### src/rtl/battleship_pkg.sv
`default_nettype none
// ============================================================================
// Package     : battleship_pkg
// Description : Shared types and helpers for the ship-placement cursor logic.
// Revision    : 1.0 - initial release
// ============================================================================
package battleship_pkg;

   localparam int BOARD_N = 5;

   typedef logic [2:0] coord_t;

   typedef enum logic [1:0] {
      PC_IDLE    = 2'd0,
      PC_PLACING = 2'd1,
      PC_DONE    = 2'd2
   } place_state_t;

   // Step one position towards zero, wrapping from 0 to the last legal coordinate.
   function automatic coord_t wrap_dec(input coord_t c, input coord_t last);
      return (c == '0) ? last : c - coord_t'(1);
   endfunction

   // Step one position away from zero, wrapping from the last legal coordinate to 0.
   function automatic coord_t wrap_inc(input coord_t c, input coord_t last);
      return (c == last) ? '0 : c + coord_t'(1);
   endfunction

endpackage
`default_nettype wire

### src/rtl/placement_cursor_ctrl_debounce.sv
`default_nettype none
// ============================================================================
// Module      : button_debounce
// Description : Synchronizes a raw push button, filters contact bounce and
//               emits a single-cycle pulse on each accepted press.
// Revision    : 1.0 - initial release
// ============================================================================
module button_debounce #(
   parameter int DEBOUNCE_CYCLES = 250000
) (
   input  logic clk,
   input  logic rst,
   input  logic btn_raw,
   output logic btn_level,
   output logic btn_press
);

   localparam int CNT_W = (DEBOUNCE_CYCLES > 1) ? $clog2(DEBOUNCE_CYCLES) : 1;
   localparam logic [CNT_W-1:0] CNT_LAST = CNT_W'(DEBOUNCE_CYCLES - 1);

   logic             sync1_q;
   logic             sync2_q;
   logic [CNT_W-1:0] cnt_q;
   logic [CNT_W-1:0] cnt_d;
   logic             stable_q;
   logic             stable_d;
   logic             stable_prev_q;

   // Candidate level must disagree with the accepted level for a full
   // debounce window before it replaces it; any agreement restarts the window.
   always_comb begin
      cnt_d    = cnt_q;
      stable_d = stable_q;
      if (sync2_q == stable_q) begin
         cnt_d = '0;
      end else if (cnt_q == CNT_LAST) begin
         cnt_d    = '0;
         stable_d = sync2_q;
      end else begin
         cnt_d = cnt_q + CNT_W'(1);
      end
   end

   // Two-flop synchronizer, debounce state and edge-detect history.
   always_ff @(posedge clk or posedge rst) begin
      if (rst) begin
         sync1_q       <= 1'b0;
         sync2_q       <= 1'b0;
         cnt_q         <= '0;
         stable_q      <= 1'b0;
         stable_prev_q <= 1'b0;
      end else begin
         sync1_q       <= btn_raw;
         sync2_q       <= sync1_q;
         cnt_q         <= cnt_d;
         stable_q      <= stable_d;
         stable_prev_q <= stable_q;
      end
   end

   assign btn_level = stable_q;
   assign btn_press = stable_q & ~stable_prev_q;

endmodule
`default_nettype wire

### src/rtl/placement_cursor_ctrl.sv
`default_nettype none
// ============================================================================
// Module      : placement_cursor_ctrl
// Description : Board-button cursor with wrap-around, remaining-ship counter
//               and placement FSM feeding the ship-colocation stage.
// Revision    : 1.0 - initial release
// ============================================================================
module placement_cursor_ctrl
   import battleship_pkg::*;
#(
   parameter int BOARD_N         = battleship_pkg::BOARD_N,
   parameter int INITIAL_SHIPS   = 3,
   parameter int DEBOUNCE_CYCLES = 250000
) (
   input  logic       clk,
   input  logic       rst,
   input  logic       enable,
   input  logic       btn_up,
   input  logic       btn_down,
   input  logic       btn_left,
   input  logic       btn_right,
   input  logic       confirm_placement,
   input  logic       placement_error,
   output logic [2:0] i_actual,
   output logic [2:0] j_actual,
   output logic [2:0] ship_len,
   output logic [2:0] ships_remaining,
   output logic       all_placed,
   output logic       error_seen
);

   localparam coord_t     LAST_COORD = coord_t'(BOARD_N - 1);
   localparam logic [2:0] SHIPS_INIT = 3'(INITIAL_SHIPS);

   // Button index order doubles as move priority: lowest index wins.
   localparam int IDX_UP    = 0;
   localparam int IDX_DOWN  = 1;
   localparam int IDX_LEFT  = 2;
   localparam int IDX_RIGHT = 3;

   logic [3:0]   btn_raw;
   logic [3:0]   btn_press;

   place_state_t state_q;
   place_state_t state_d;
   coord_t       i_q;
   coord_t       i_d;
   coord_t       j_q;
   coord_t       j_d;
   logic [2:0]   ships_q;
   logic [2:0]   ships_d;
   logic         all_placed_q;
   logic         all_placed_d;
   logic         error_seen_q;
   logic         error_seen_d;
   logic         confirm_prev_q;
   logic         error_prev_q;
   logic         confirm_rise;
   logic         error_rise;

   assign btn_raw = {btn_right, btn_left, btn_down, btn_up};

   genvar b;
   generate
      for (b = 0; b < 4; b++) begin : g_btn
         button_debounce #(
            .DEBOUNCE_CYCLES (DEBOUNCE_CYCLES)
         ) u_debounce (
            .clk       (clk),
            .rst       (rst),
            .btn_raw   (btn_raw[b]),
            .btn_level (),
            .btn_press (btn_press[b])
         );
      end
   endgenerate

   assign confirm_rise = confirm_placement & ~confirm_prev_q;
   assign error_rise   = placement_error & ~error_prev_q;

   // Next-state logic: FSM transitions plus cursor, ship-count and error updates.
   always_comb begin
      state_d      = state_q;
      i_d          = i_q;
      j_d          = j_q;
      ships_d      = ships_q;
      error_seen_d = error_seen_q;
      case (state_q)
         PC_IDLE: begin
            if (enable) state_d = PC_PLACING;
         end
         PC_PLACING: begin
            if (!enable) begin
               state_d = PC_IDLE;
            end else begin
               if (btn_press[IDX_UP])         i_d = wrap_dec(i_q, LAST_COORD);
               else if (btn_press[IDX_DOWN])  i_d = wrap_inc(i_q, LAST_COORD);
               else if (btn_press[IDX_LEFT])  j_d = wrap_dec(j_q, LAST_COORD);
               else if (btn_press[IDX_RIGHT]) j_d = wrap_inc(j_q, LAST_COORD);

               if (confirm_rise && (ships_q != 3'd0)) begin
                  ships_d = ships_q - 3'd1;
                  if (ships_q == 3'd1) state_d = PC_DONE;
               end

               if (error_rise) error_seen_d = 1'b1;
            end
         end
         PC_DONE: begin
            state_d = PC_DONE;
         end
         default: begin
            state_d = PC_IDLE;
         end
      endcase
      all_placed_d = (state_d == PC_DONE);
   end

   // State, cursor, counters and input edge history.
   always_ff @(posedge clk or posedge rst) begin
      if (rst) begin
         state_q        <= PC_IDLE;
         i_q            <= '0;
         j_q            <= '0;
         ships_q        <= SHIPS_INIT;
         all_placed_q   <= 1'b0;
         error_seen_q   <= 1'b0;
         confirm_prev_q <= 1'b0;
         error_prev_q   <= 1'b0;
      end else begin
         state_q        <= state_d;
         i_q            <= i_d;
         j_q            <= j_d;
         ships_q        <= ships_d;
         all_placed_q   <= all_placed_d;
         error_seen_q   <= error_seen_d;
         confirm_prev_q <= confirm_placement;
         error_prev_q   <= placement_error;
      end
   end

   assign i_actual        = i_q;
   assign j_actual        = j_q;
   assign ships_remaining = ships_q;
   assign ship_len        = ships_q;
   assign all_placed      = all_placed_q;
   assign error_seen      = error_seen_q;

endmodule
`default_nettype wire
### config.mk
export PLATFORM = asap7
export DESIGN_NAME = placement_cursor_ctrl
export DESIGN_NICKNAME = d
export VERILOG_FILES = /design/src/rtl/battleship_pkg.sv /design/src/rtl/placement_cursor_ctrl_debounce.sv /design/src/rtl/placement_cursor_ctrl.sv
export SDC_FILE = /design/constraint.sdc
export NUM_CORES = 1
export LEC_CHECK = 0
export BUFFER_PORTS_ARGS = -buffer_cell BUFx3_ASAP7_75t_R
export CAP_MARGIN = 20
export CORE_MARGIN = 1
export CORE_UTILIZATION = 25
export CORNER = TC
export DETAILED_ROUTE_END_ITERATION = 6
export PLACE_DENSITY = 0.47
export SLEW_MARGIN = 20
export SYNTH_ARGS = -nofsm -noshare
export SYNTH_HDL_FRONTEND = slang
export SYNTH_SLANG_ARGS = --single-unit
### constraint.sdc
# times in ps, capacitances in fF
create_clock -name clk -period 790 [get_ports clk]
set_input_delay 39.5 -clock clk [delete_from_list [all_inputs] [get_ports clk]]
set_output_delay 39.5 -clock clk [all_outputs]
set_load 2 [all_outputs]
[Word-level counts from Yosys, hierarchy flattened]
Index checks and enable logic that the tools add are counted.
Operators by class
  add/subtract/negate cells: 9
  equality and inequality tests: 14
  mux-type cells: 21
  bitwise logic cells: 18
  reductions and logical operators: 15
Operators with widths (number)
  $mux W18: 8
  $add A18 B1 Y18 const B: 4
  $eq A18 B18 Y1 const B: 4
  $mux W3: 8
  $not A1 Y1: 12
  $reduce_and A3 Y1: 3
  $sub A3 B1 Y3 const B: 3
  $mux W2: 4
  $reduce_and A2 Y1: 4
  $add A3 B1 Y3 const B: 2
  $and A1 B1 Y1: 6
  $eq A3 B3 Y1 const B: 2
  $logic_not A3 Y1: 2
  $pmux W2 S3: 1
  $reduce_and A5 Y1: 1
  $eq A1 B1 Y1: 4
  $eq A2 B2 Y1 const B: 2
  $reduce_bool A2 Y1: 2
  $eq A3 B1 Y1 const B: 1
  $reduce_bool A3 Y1: 1
  $eq A2 B1 Y1 const B: 1
  $logic_not A2 Y1: 1
  $logic_and A1 B1 Y1: 1
Storage, ports and cells
  flip-flop bits (word level): 103
  input bits: 9
  output and inout port bits: 14
  logic and storage cells: 105

[Depth between registers and ports, before layout]
Gate-level depths: netlist (run 1).
  depth after elaboration: 7
  mapped depth: 6

[Hierarchy]
From an unflattened synthesis (run 1), not the netlist that was laid out.
Unflattened totals
  cells, all modules: 487
  area, all modules: 74.373 um^2
Modules (own cells, without submodules)
  button_debounce: times used 4, cells each 100, area an instance 15.630 um^2, seq. area each 8.340 um^2
  placement_cursor_ctrl: times used 1, cells each 87, area an instance 11.854 um^2, seq. area each 5.307 um^2

[Worst setup path after synthesis (run 1)]
No wires, ideal clock.
  kind: reg-to-reg
  from: reg g_btn[0].u_debounce.cnt_q[0]
  to: reg g_btn[0].u_debounce.cnt_q[13]
  arrival: 296.1 ps
  data required time: 771.5 ps
  slack: 475.4 ps
  stages on the path, launching flop included: 6
  buffers on the path: 0
  path through: DFFASRHQNx1 > OR5x1 > OR4x1 > OR4x1 > XOR2x2 > AND2x4
Between the ends
  cells in the longest elaborated chain, start to end: 3
RTL lines
  start: declaration: RTL line placement_cursor_ctrl_debounce.sv:23  | logic [CNT_W-1:0] cnt_q;
  start signal: assignment: RTL line placement_cursor_ctrl_debounce.sv:55  | cnt_q <= cnt_d;
  $add A18 B1 Y18 / $eq A18 B18 Y1 (equally long branches): RTL line placement_cursor_ctrl_debounce.sv:40, placement_cursor_ctrl_debounce.sv:36
  $mux W18 *: RTL line placement_cursor_ctrl_debounce.sv:36  | end else if (cnt_q == CNT_LAST) begin
  $mux W18 *: RTL line placement_cursor_ctrl_debounce.sv:34  | if (sync2_q == stable_q) begin
  named net g_btn[0].u_debounce.cnt_d[13]: RTL line placement_cursor_ctrl_debounce.sv:24  | logic [CNT_W-1:0] cnt_d;
Mark *: on every way through the listed nets, which the timed path passes. The rest lies on a longest branch.
A chain may end at the register's enable or synchronous reset.

[Worst setup path after layout (run 1)]
  from: reg g_btn[0].u_debounce.cnt_q[0]
  to: reg g_btn[0].u_debounce.cnt_q[15]
The elaborated chain is that of the path after synthesis.

==> results.sh, run 1 <==
export IMPL_fillers=1296
export IMPL_clk_latency_ps=67
export IMPL_power_density_mw_per_mm2=2260
export IMPL_tightest_slew_ps=212
export IMPL_seq_area_frac_synth_pct=54.4
export IMPL_path_clk_slew_ps=27
export IMPL_status="finished, final reports clean"
export IMPL_max_stage_delay_ps=82
export IMPL_yosysTopAreaCell="DFFASRHQNx1"
export IMPL_yosysMostFrequentCell="DFFASRHQNx1"
export IMPL_final_util_pct=29.6
export IMPL_ff2ff_path_depth=5
export IMPL_io_buffer_count=22
export IMPL_post_route_period_util_pct=42.4
export IMPL_num_rows=62
export IMPL_p_leak_uw=0.0564
export IMPL_ir_worst_vdd_uv=792
export IMPL_num_io_pins=23
export IMPL_gr_usage_all_layers_pct=4.10
export IMPL_final_area_um2=83.3
export IMPL_first_iter_violations=108
export IMPL_antenna_left=0
export IMPL_synth_area_leaders="DFFASRHQNx1 54%, AND3x1 7.0%, NAND2x1 6.5%"
export IMPL_synthToLayoutAreaGrowth_pct=17.1
export IMPL_start_util_pct=25.3
export IMPL_cp_max_fo=7
export IMPL_setup_violations=0
export IMPL_required_ps=838
export IMPL_fp_coreArea_um2=281
export IMPL_clock_fmax_mhz=2990
export IMPL_final_max_slew_violation_count=0
export IMPL_fp_dieArea_um2=356
export IMPL_synth_top_area_share_pct=54.4
export IMPL_clock_path_buffers=2
export IMPL_cp_data_arrival_time_ps=383
export IMPL_avgSynthCellArea_um2=0.156
export IMPL_postCtsResizedCells=0
export IMPL_synth_compound_area_share_pct=6.39
export IMPL_startpoint_type="register"
export IMPL_crit_slowest_cell="DFFASRHQNx1"
export IMPL_place_hpwl_um=795
export IMPL_drive_above_1_share_pct=22.8
export IMPL_synth_fa_ha_area_share_pct=0
export IMPL_synth_common_cells="102 x DFFASRHQNx1, 57 x AND3x1, 53 x NAND2x1"
export IMPL_cts_tree="done"
export IMPL_synth_comb_area_leader="simple AND/OR/NAND/NOR gates"
export IMPL_syn_area_um2=71.1
export IMPL_critPathKind="reg2reg"
export IMPL_cts_root_buf="BUFx4"
export IMPL_routed_wire_length_per_instance_um=1.59
export IMPL_fin_nets=608
export IMPL_antenna_cells=0
export IMPL_grt_pass1_vias=4162
export IMPL_finalWorstPathRequiredPeriod_ps=335
export IMPL_relSlewSlack_pct=33.6
export IMPL_viasPerCell=6.16
export IMPL_fin_cells=725
export IMPL_dp_cells=692
export IMPL_grt_start_max_net_pins=69
export IMPL_fin_skew_ps=5.46
export IMPL_dpl_cell_area_um2=80.4
export IMPL_vias=4465
export IMPL_h_tree_depth=3
export IMPL_cts_buffers=9
export IMPL_cts_sinks=102
export IMPL_synthSimpleGateAreaFrac_pct=30.7
export IMPL_hold_path_class="in2reg"
export IMPL_synth_seq_cells=102
export IMPL_drc=0
export IMPL_hold_viol_final=0
export IMPL_die_x_um=18.9
export IMPL_synthArstFlopShare_pct=100
export IMPL_die_h_um=18.9
export IMPL_p_total_uw=189
export IMPL_end_kind="register"
export IMPL_place_congestion=0.525
export IMPL_ys_types=28
export IMPL_ys_warn_count=1
export IMPL_finalSetupTns_ps=0
export IMPL_path_cells="OR5x1 -> OR4x1 -> OR4x1 -> XOR2x2 -> AND2x4"
export IMPL_ys_flop_type="DFFASRHQNx1"
export IMPL_syn_inst=455
export IMPL_grt_first_pass_wirelength_um=1960
export IMPL_maxCapViolCount=0
export IMPL_grt_overflow=0
export IMPL_dr_pass1_iters=3
export IMPL_synth_xor_area_share_pct=5.00
export IMPL_wl_um=1160
export IMPL_rsz0062_at_grt="false"
export IMPL_crit_path_frequent_cell="OR4x1"
export IMPL_hold_depth=3
==> logic make-up (layout without fill, tap and decap cells) <==
family                    count (synthesis)  after routing
xor gates and xnor gates                 22             22
AOI/OAI and AO/OA                        41             41
buffers and inverters                    50             95
and+or+nand+nor                         239            239
DFF                                     102            102
other                                     1            102
==> critical path, delay by kind of cell (launching register included) <==
| family | cells | cell delay (ps) |
|---|---|---|
| AND/OR/NAND/NOR | 4 | 195 |
| XOR/XNOR | 1 | 39 |
| flip-flops | 1 | 82 |
==> layout by cell type, fill, tap and decap left out, types with 13 or more instances in the layout <==
cell type      n
AND2x2        26
AND3x1        57
BUFx2         21
BUFx3         23
DFFASRHQNx1  102
INVx1         38
NAND2x1       53
OAI21x1       13
OR2x2         20
OR3x1         28
OR4x1         19
TIEHIx1      102
XOR2x2        15
==> metrics by stage <==
stage / worst slack [ps] / hold WS, ps
floorplan: 360 / 29.1
global route: 447 / 0.254
global placement: 465 / 43.7
finish: 455 / 4.89
detailed placement: 462 / 43.7
CTS: 456 / 1.26
==> per-layer routing <==
metal	routed length [µm]	GRT usage [%]	vias to the layer above
M1	-	-	1724
M6	0	0	0
M3	578	8.18	127
M2	495	9.43	2600
M5	21	1.01	0
M7	0	0	-
M4	61	1.42	14
==> power breakdown <==
| group | total, µW | switching (µW) | internal [µW] |
|---|---|---|---|
| clock | 78.2 | 46.3 | 31.9 |
| combinational | 15.8 | 10.2 | 5.52 |
| sequential | 94.5 | 2.55 | 92.0 |
==> registers in the layout (all words and copies together) (netlist names), 3 cells and up <==
| name | flops |
|---|---|
| i_actual | 3 |
| g_btn.u_debounce.sync1_q | 4 |
| g_btn.u_debounce.cnt_q | 72 |
| j_actual | 3 |
| g_btn.u_debounce.btn_level | 4 |
| ship_len | 3 |
| g_btn.u_debounce.sync2_q | 4 |
| g_btn.u_debounce.stable_prev_q | 4 |
==> cell type report <==
| class | count | area [µm²] | share of cell area [%] |
|---|---|---|---|
| clock inverters | 1 | 0.0729 | 0.0875 |
| multi-input cells | 302 | 29.9 | 35.9 |
| inverters | 39 | 1.74 | 2.08 |
| clock buffers | 12 | 1.37 | 1.65 |
| repair buffers | 43 | 3.47 | 4.17 |
| well taps | 124 | 3.62 | 4.34 |
| tie cells | 102 | 4.46 | 5.36 |
| flip-flops and latches | 102 | 38.7 | 46.4 |
==> repair_timing <==
item                      CTS  global route
hold buffers               19             1
hold endpoints to repair   40             2
setup buffers               0             0
==> final timing paths <==
| kind | to | start | slack, ps |
|---|---|---|---|
| worst max-delay path | g_btn[0].u_debounce.cnt_q[15] | g_btn[0].u_debounce.cnt_q[0] | 455 |
| worst min-delay path | error_prev_q | placement_error | 5 |
| worst max register to register | g_btn[0].u_debounce.cnt_q[15] | g_btn[0].u_debounce.cnt_q[0] | 455 |
| worst min register to register | g_btn[3].u_debounce.sync2_q | g_btn[3].u_debounce.sync1_q | 46 |
| max in group asynchronous | g_btn[3].u_debounce.cnt_q[16] | rst | 599 |
| min in group asynchronous | j_actual[2] | rst | 16 |
Power figures use the tool's default switching activity.
==> run 2, diff against run 1 <==
--- a/config.mk
+++ b/config.mk
@@ -5,6 +5,7 @@
 export SDC_FILE = /design/constraint.sdc
 export NUM_CORES = 1
 export LEC_CHECK = 0
+export ABC_AREA = 1
 export BUFFER_PORTS_ARGS = -buffer_cell BUFx3_ASAP7_75t_R
 export CAP_MARGIN = 20
 export CORE_MARGIN = 1
==> constraint.sdc (replaced) <==
# times in ps, capacitances in fF
create_clock -name clk -period 310 [get_ports clk]
set_input_delay 15.5 -clock clk [delete_from_list [all_inputs] [get_ports clk]]
set_output_delay 15.5 -clock clk [all_outputs]
set_load 2 [all_outputs]
==> results.sh, run 2 <==
export IMPL_maxCapViolCount=0
export IMPL_place_hpwl_um=1090
export IMPL_ys_warn_count=1
export IMPL_antenna_cells=0
export IMPL_cp_data_arrival_time_ps=310
export IMPL_reg2reg_to="g_btn[1].u_debounce.cnt_q[15]"
export IMPL_wl_um=1450
export IMPL_seq_area_frac_synth_pct=44.6
export IMPL_setup_violations=0
export IMPL_top_register="g_btn.u_debounce.cnt_q"
export IMPL_end_kind="register"
export IMPL_yosysMostFrequentCell="DFFASRHQNx1"
export IMPL_io_buffer_count=22
export IMPL_ir_worst_vdd_uv=2120
export IMPL_relSlewSlack_pct=56.7
export IMPL_cts_buffers=9
export IMPL_dp_slack_ps=49.3
export IMPL_antenna_left=0
export IMPL_clock_path_buffers=2
export IMPL_required_ps=358
export IMPL_fin_skew_ps=5.60
export IMPL_grt_overflow=0
export IMPL_fillers=1608
export IMPL_grt_pass1_vias=4976
export IMPL_h_tree_depth=3
export IMPL_drc=0
export IMPL_critPathTopFamily="simple AND/OR/NAND/NOR gates"
export IMPL_power_density_mw_per_mm2=5150
export IMPL_die_h_um=20.6
export IMPL_hold_path_class="in2async"
export IMPL_cts_root_buf="BUFx4"
export IMPL_num_io_pins=23
export IMPL_synth_seq_cells=102
export IMPL_avgSynthCellArea_um2=0.138
export IMPL_routed_wire_length_per_instance_um=1.56
export IMPL_path_clk_slew_ps=33
export IMPL_synth_area_leaders="DFFASRHQNx1 45%, NOR2x1 8.5%, NAND2x1 8.3%"
export IMPL_rsz0062_at_grt="false"
export IMPL_cp_max_fo=7
export IMPL_finalSetupTns_ps=0
export IMPL_largest_register_ffs=72
export IMPL_drive_above_1_share_pct=20.8
export IMPL_p_leak_uw=0.0676
export IMPL_fin_cells=928
export IMPL_critPathKind="reg2reg"
export IMPL_ys_types=29
export IMPL_r2r_start="g_btn[1].u_debounce.cnt_q[0]"
export IMPL_syn_inst=628
export IMPL_final_max_slew_violation_count=0
export IMPL_place_congestion=0.526
export IMPL_postCtsSetupRepairBufs=0
export IMPL_synth_common_cells="102 x DFFASRHQNx1, 97 x INVx1, 84 x NOR2x1"
export IMPL_wl_m3_um=712
export IMPL_startpoint_type="register"
export IMPL_start_util_pct=25.4
export IMPL_fp_coreArea_um2=341
export IMPL_status="finished, final reports clean"
export IMPL_fp_dieArea_um2=425
export IMPL_die_x_um=20.6
export IMPL_syn_area_um2=86.7
export IMPL_wl_m4_um=54
export IMPL_final_area_um2=101
export IMPL_viasPerCell=5.67
export IMPL_finalWorstPathRequiredPeriod_ps=262
export IMPL_regArea_um2=38.7
export IMPL_clk_latency_ps=70
export IMPL_postCtsResizedCells=0
export IMPL_hold_viol_final=0
export IMPL_grt_first_pass_wirelength_um=2420
export IMPL_vias=5265
export IMPL_crit_slowest_cell="DFFASRHQNx1"
export IMPL_ff2ff_path_depth=6
export IMPL_ctsHoldBuffers=29
export IMPL_grt_start_max_net_pins=62
export IMPL_gr_usage_all_layers_pct=4.39
export IMPL_dpl_cell_area_um2=96.8
export IMPL_synthArstFlopShare_pct=100
export IMPL_ys_flop_type="DFFASRHQNx1"
export IMPL_num_rows=68
export IMPL_max_stage_delay_ps=77
export IMPL_wl_m2_um=650
export IMPL_synthToLayoutAreaGrowth_pct=16.2
export IMPL_cts_sinks=102
export IMPL_path_cells="NOR2x2 -> NAND2x2 -> NOR2x2 -> NAND2x2 -> OAI21x1 -> AOI21x1"
export IMPL_post_route_period_util_pct=84.5
export IMPL_cts_tree="done"
export IMPL_yosysTopAreaCell="DFFASRHQNx1"
export IMPL_dr_pass1_iters=4
export IMPL_tightest_slew_ps=139
export IMPL_path_buf_inv=0
export IMPL_reg2reg_setup_slack_ps=48
export IMPL_first_iter_violations=128
export IMPL_dp_cells=883
export IMPL_postLayoutSetupSlackWorst_ps=48.2
export IMPL_clock_fmax_mhz=3820
export IMPL_fin_nets=796
export IMPL_synth_top_area_share_pct=44.6
export IMPL_multiInputGateArea_um2=42.4
export IMPL_final_cell_mix="102 x DFFASRHQNx1, 102 x TIEHIx1, 96 x INVx1"
==> run 2: cell count changes after synthesis, moves of 11 or more <==
| cell | previous run | this run |
|---|---|---|
| AND3x1 | 57 | 46 |
| AO21x1 | 9 | 21 |
| AOI21x1 | 2 | 37 |
| INVx1 | 39 | 97 |
| NAND2x1 | 53 | 82 |
| NAND2x2 | 0 | 13 |
| NAND3x1 | 0 | 20 |
| NOR2x1 | 12 | 84 |
| NOR2x2 | 0 | 12 |
| OR2x2 | 20 | 1 |
| OR3x1 | 28 | 4 |
| OR4x1 | 19 | 1 |
==> run 2: metrics by stage <==
step | util, % | power [µW] | hold slack [ps]
final | 29.5 | 519 | 6.26
after CTS | 29.5 | 529 | 3.70
after floorplan | - | 282 | 5.12
after global routing | 29.5 | 543 | 1.62
after global placement | 28.4 | 291 | 19.7
after detailed placement | 28.4 | 291 | 19.6
==> run 2: kinds of logic after synthesis <==
kind of cell	synth area share (%)
AND/OR/NAND/NOR	34.6
buffers and inverters	6.51
flip-flops	44.6
AO/OA/AOI/OAI	12.0
XOR/XNOR	2.22
other	0.0504
==> run 2: layout make-up <==
cell class,count,area share (%)
multi-input cells,409,42.0
well taps,136,3.94
repair buffers,57,4.59
clock buffers,11,1.32
clock inverters,5,0.478
tie cells,102,4.43
inverters,106,4.83
flip-flops and latches,102,38.4
==> run 2: worst max-delay path by stage <==
stage                                 start                            end  depth (start not counted)
2_1_floorplan  g_btn[1].u_debounce.cnt_q[3]   g_btn[1].u_debounce.cnt_q[7]                          6
3_3_place_gp   g_btn[1].u_debounce.cnt_q[3]  g_btn[1].u_debounce.cnt_q[12]                          6
3_5_place_dp   g_btn[1].u_debounce.cnt_q[7]  g_btn[1].u_debounce.cnt_q[12]                          6
4_1_cts        g_btn[1].u_debounce.cnt_q[0]  g_btn[1].u_debounce.cnt_q[15]                          6
5_1_grt        g_btn[1].u_debounce.cnt_q[0]  g_btn[1].u_debounce.cnt_q[14]                          6
6_report       g_btn[1].u_debounce.cnt_q[0]  g_btn[1].u_debounce.cnt_q[15]                          6
==> run 2: routing by layer <==
layer | track usage (%) | share of wire, % | vias up
M1 | - | - | 2170
M2 | 10.5 | 45 | 2972
M3 | 8.49 | 49 | 97
M4 | 1.36 | 3.7 | 26
M5 | 1.17 | 1.8 | 0
M6 | 0 | 0 | 0
M7 | 0 | 0 | -
==> run 2: worst reg2reg max path, stage by stage (launching register included) <==
cell	delay [ps]
DFFASRHQNx1	77
NOR2x2	26
NAND2x2	25
NOR2x2	19
NAND2x2	22
OAI21x1	43
AOI21x1	28
==> run 2: power breakdown <==
part	total, µW	switching [µW]	internal (µW)	leakage [µW]
combinational	49.6	33.7	15.9	0.0502
clock	230	141	88.7	0.00228
sequential	239	5.29	234	0.0151
==> run 3, diff against run 2 <==
--- a/config.mk
+++ b/config.mk
@@ -5,7 +5,7 @@
 export SDC_FILE = /design/constraint.sdc
 export NUM_CORES = 1
 export LEC_CHECK = 0
-export ABC_AREA = 1
+export ABC_AREA = 0
 export BUFFER_PORTS_ARGS = -buffer_cell BUFx3_ASAP7_75t_R
 export CAP_MARGIN = 20
 export CORE_MARGIN = 1
==> constraint.sdc (replaced) <==
# times in ps, capacitances in fF
create_clock -name clk -period 270 [get_ports clk]
set_input_delay 13.5 -clock clk [delete_from_list [all_inputs] [get_ports clk]]
set_output_delay 13.5 -clock clk [all_outputs]
set_load 2 [all_outputs]
==> results.sh, run 3 (synthesis gave the netlist of run 1 again) <==
export IMPL_final_max_slew_violation_count=0
export IMPL_critPathKind="reg2reg"
export IMPL_path_buf_inv=0
export IMPL_ff2ff_path_depth=5
export IMPL_antenna_left=0
export IMPL_num_rows=62
export IMPL_p_leak_uw=0.0738
export IMPL_holdWs_ps=0.238
export IMPL_required_ps=323
export IMPL_finalWorstPathRequiredPeriod_ps=289
export IMPL_fp_dieArea_um2=356
export IMPL_grt_first_pass_wirelength_um=2120
export IMPL_dp_cells=767
export IMPL_fin_nets=700
export IMPL_antenna_cells=0
export IMPL_gr_usage_all_layers_pct=4.45
export IMPL_maxCapViolCount=0
export IMPL_hold_path_class="in2async"
export IMPL_wl_um=1230
export IMPL_violations="negative setup slack"
export IMPL_cp_max_fo=4
export IMPL_r2r_start="g_btn[0].u_debounce.cnt_q[4]"
export IMPL_drc=0
export IMPL_grt_pass1_vias=4588
export IMPL_power_density_mw_per_mm2=6240
export IMPL_num_io_pins=23
export IMPL_routed_wire_length_per_instance_um=1.51
export IMPL_first_iter_violations=96
export IMPL_max_stage_delay_ps=65
export IMPL_cts_root_buf="BUFx4"
export IMPL_ir_worst_vdd_uv=2790
export IMPL_tightest_slew_ps=135
export IMPL_grt_overflow=0
export IMPL_die_h_um=18.9
export IMPL_hold_viol_final=0
export IMPL_drive_above_1_share_pct=33.7
export IMPL_end_kind="register"
export IMPL_cts_tree="done"
export IMPL_path_clk_slew_ps=33
export IMPL_critPathTopFamily="simple AND/OR/NAND/NOR gates"
export IMPL_crit_slowest_cell="DFFASRHQNx1"
export IMPL_rsz0062_at_grt="true"
export IMPL_status="finished with violations"
export IMPL_setup_violations=13
export IMPL_relSlewSlack_pct=57.7
export IMPL_grt_busiest_layer="M2"
export IMPL_place_congestion=0.549
export IMPL_use_m3_pct=8.86
export IMPL_reg2reg_to="g_btn[0].u_debounce.cnt_q[15]"
export IMPL_fin_cells=819
export IMPL_final_cell_mix="102 x DFFASRHQNx1, 102 x TIEHIx1, 100 x BUFx3"
export IMPL_place_hpwl_um=895
export IMPL_cts_sinks=102
export IMPL_clock_path_buffers=2
export IMPL_io_buffer_count=22
export IMPL_path_cells="OR5x1 -> OR4x1 -> OR4x1 -> XOR2x2 -> AND2x4"
export IMPL_die_x_um=18.9
export IMPL_largest_register_ffs=72
export IMPL_h_tree_depth=3
export IMPL_grt_start_max_net_pins=43
export IMPL_cp_data_arrival_time_ps=342
export IMPL_crit_path_frequent_cell="OR4x1"
export IMPL_m4_usage_pct=1.62
export IMPL_synthToLayoutAreaGrowth_pct=29.2
export IMPL_clk_latency_ps=69
export IMPL_fin_skew_ps=5.62
export IMPL_postLayoutSetupSlackWorst_ps=-19.2
export IMPL_top_register="g_btn.u_debounce.cnt_q"
export IMPL_viasPerCell=5.88
export IMPL_clock_fmax_mhz=3460
export IMPL_startpoint="g_btn[0].u_debounce.cnt_q[4]"
export IMPL_fillers=1350
export IMPL_cts_buffers=9
export IMPL_startpoint_type="register"
export IMPL_vias=4813
export IMPL_start_util_pct=25.3
export IMPL_reg2reg_setup_slack_ps=-19
export IMPL_fp_coreArea_um2=281
export IMPL_grt_use_m2_pct=10.4
export IMPL_finalSetupTns_ps=-108
export IMPL_dr_pass1_iters=2
export IMPL_post_route_period_util_pct=107
export IMPL_dp_slack_ps=-23.8
## run 3: cell count changes in the layout (fill, tap and decap cells not counted), sizes merged, moves of 19 or more
cell	delta
BUF	+76
NAND3	-20
NOR2	-84
INV	-67
NAND2	-42
OR3	+24
OR2	+19
AOI21	-35
## run 3: cell type report
class / count / area, µm² / share of cell area, %
Tie cell: 102 / 4.46 / 4.85
Timing Repair Buffer: 135 / 11.6 / 12.6
Sequential cell: 102 / 38.7 / 42.1
Tap cell: 124 / 3.62 / 3.93
Inverter: 39 / 1.74 / 1.89
Clock inverter: 6 / 0.875 / 0.952
Clock buffer: 9 / 0.919 / 0.999
Multi-Input combinational cell: 302 / 30.0 / 32.7
## run 3: routing by layer
| metal | routed length (µm) | up-vias |
|---|---|---|
| M7 | 0 | - |
| M1 | - | 1911 |
| M6 | 0 | 0 |
| M4 | 65 | 20 |
| M3 | 612 | 133 |
| M2 | 539 | 2749 |
| M5 | 16 | 0 |
## run 3: worst min-delay path, stage by stage
cell and delay (ps):
BUFx2 15, BUFx3 16, BUFx2 19, INVx3 45
## run 3: repair_timing
item / CTS / global route
endpoints found under the hold margin: 51 / 0
pin swaps: 11 / 10
resized for setup: 2 / 3
setup buffers: 4 / 2
hold buffers: 31 / 0
setup endpoints to repair: 15 / 25
## run 3: worst max-delay path by stage
stage                                    end  slack (ps)  cells after the start
5_1_grt        g_btn[0].u_debounce.cnt_q[15]         -26                      5
2_1_floorplan  g_btn[0].u_debounce.cnt_q[13]         -44                      5
3_3_place_gp   g_btn[1].u_debounce.cnt_q[16]         -18                      5
4_1_cts        g_btn[0].u_debounce.cnt_q[15]         -20                      5
3_5_place_dp   g_btn[1].u_debounce.cnt_q[16]         -24                      5
6_report       g_btn[0].u_debounce.cnt_q[15]         -19                      5
## run 3: metrics by stage
step	util, %	total power (µW)	area, µm²
global route	32.7	602	91.9
global placement	31.0	335	87.1
finish	32.7	574	91.9
floorplan	-	319	75.6
CTS	32.6	585	91.5
detailed placement	31.0	336	87.1
## run 3: power breakdown
part | total, µW | internal, µW | switching, µW
clock | 241 | 76.2 | 165
sequential | 272 | 269 | 3.53
combinational | 60.8 | 25.0 | 35.8
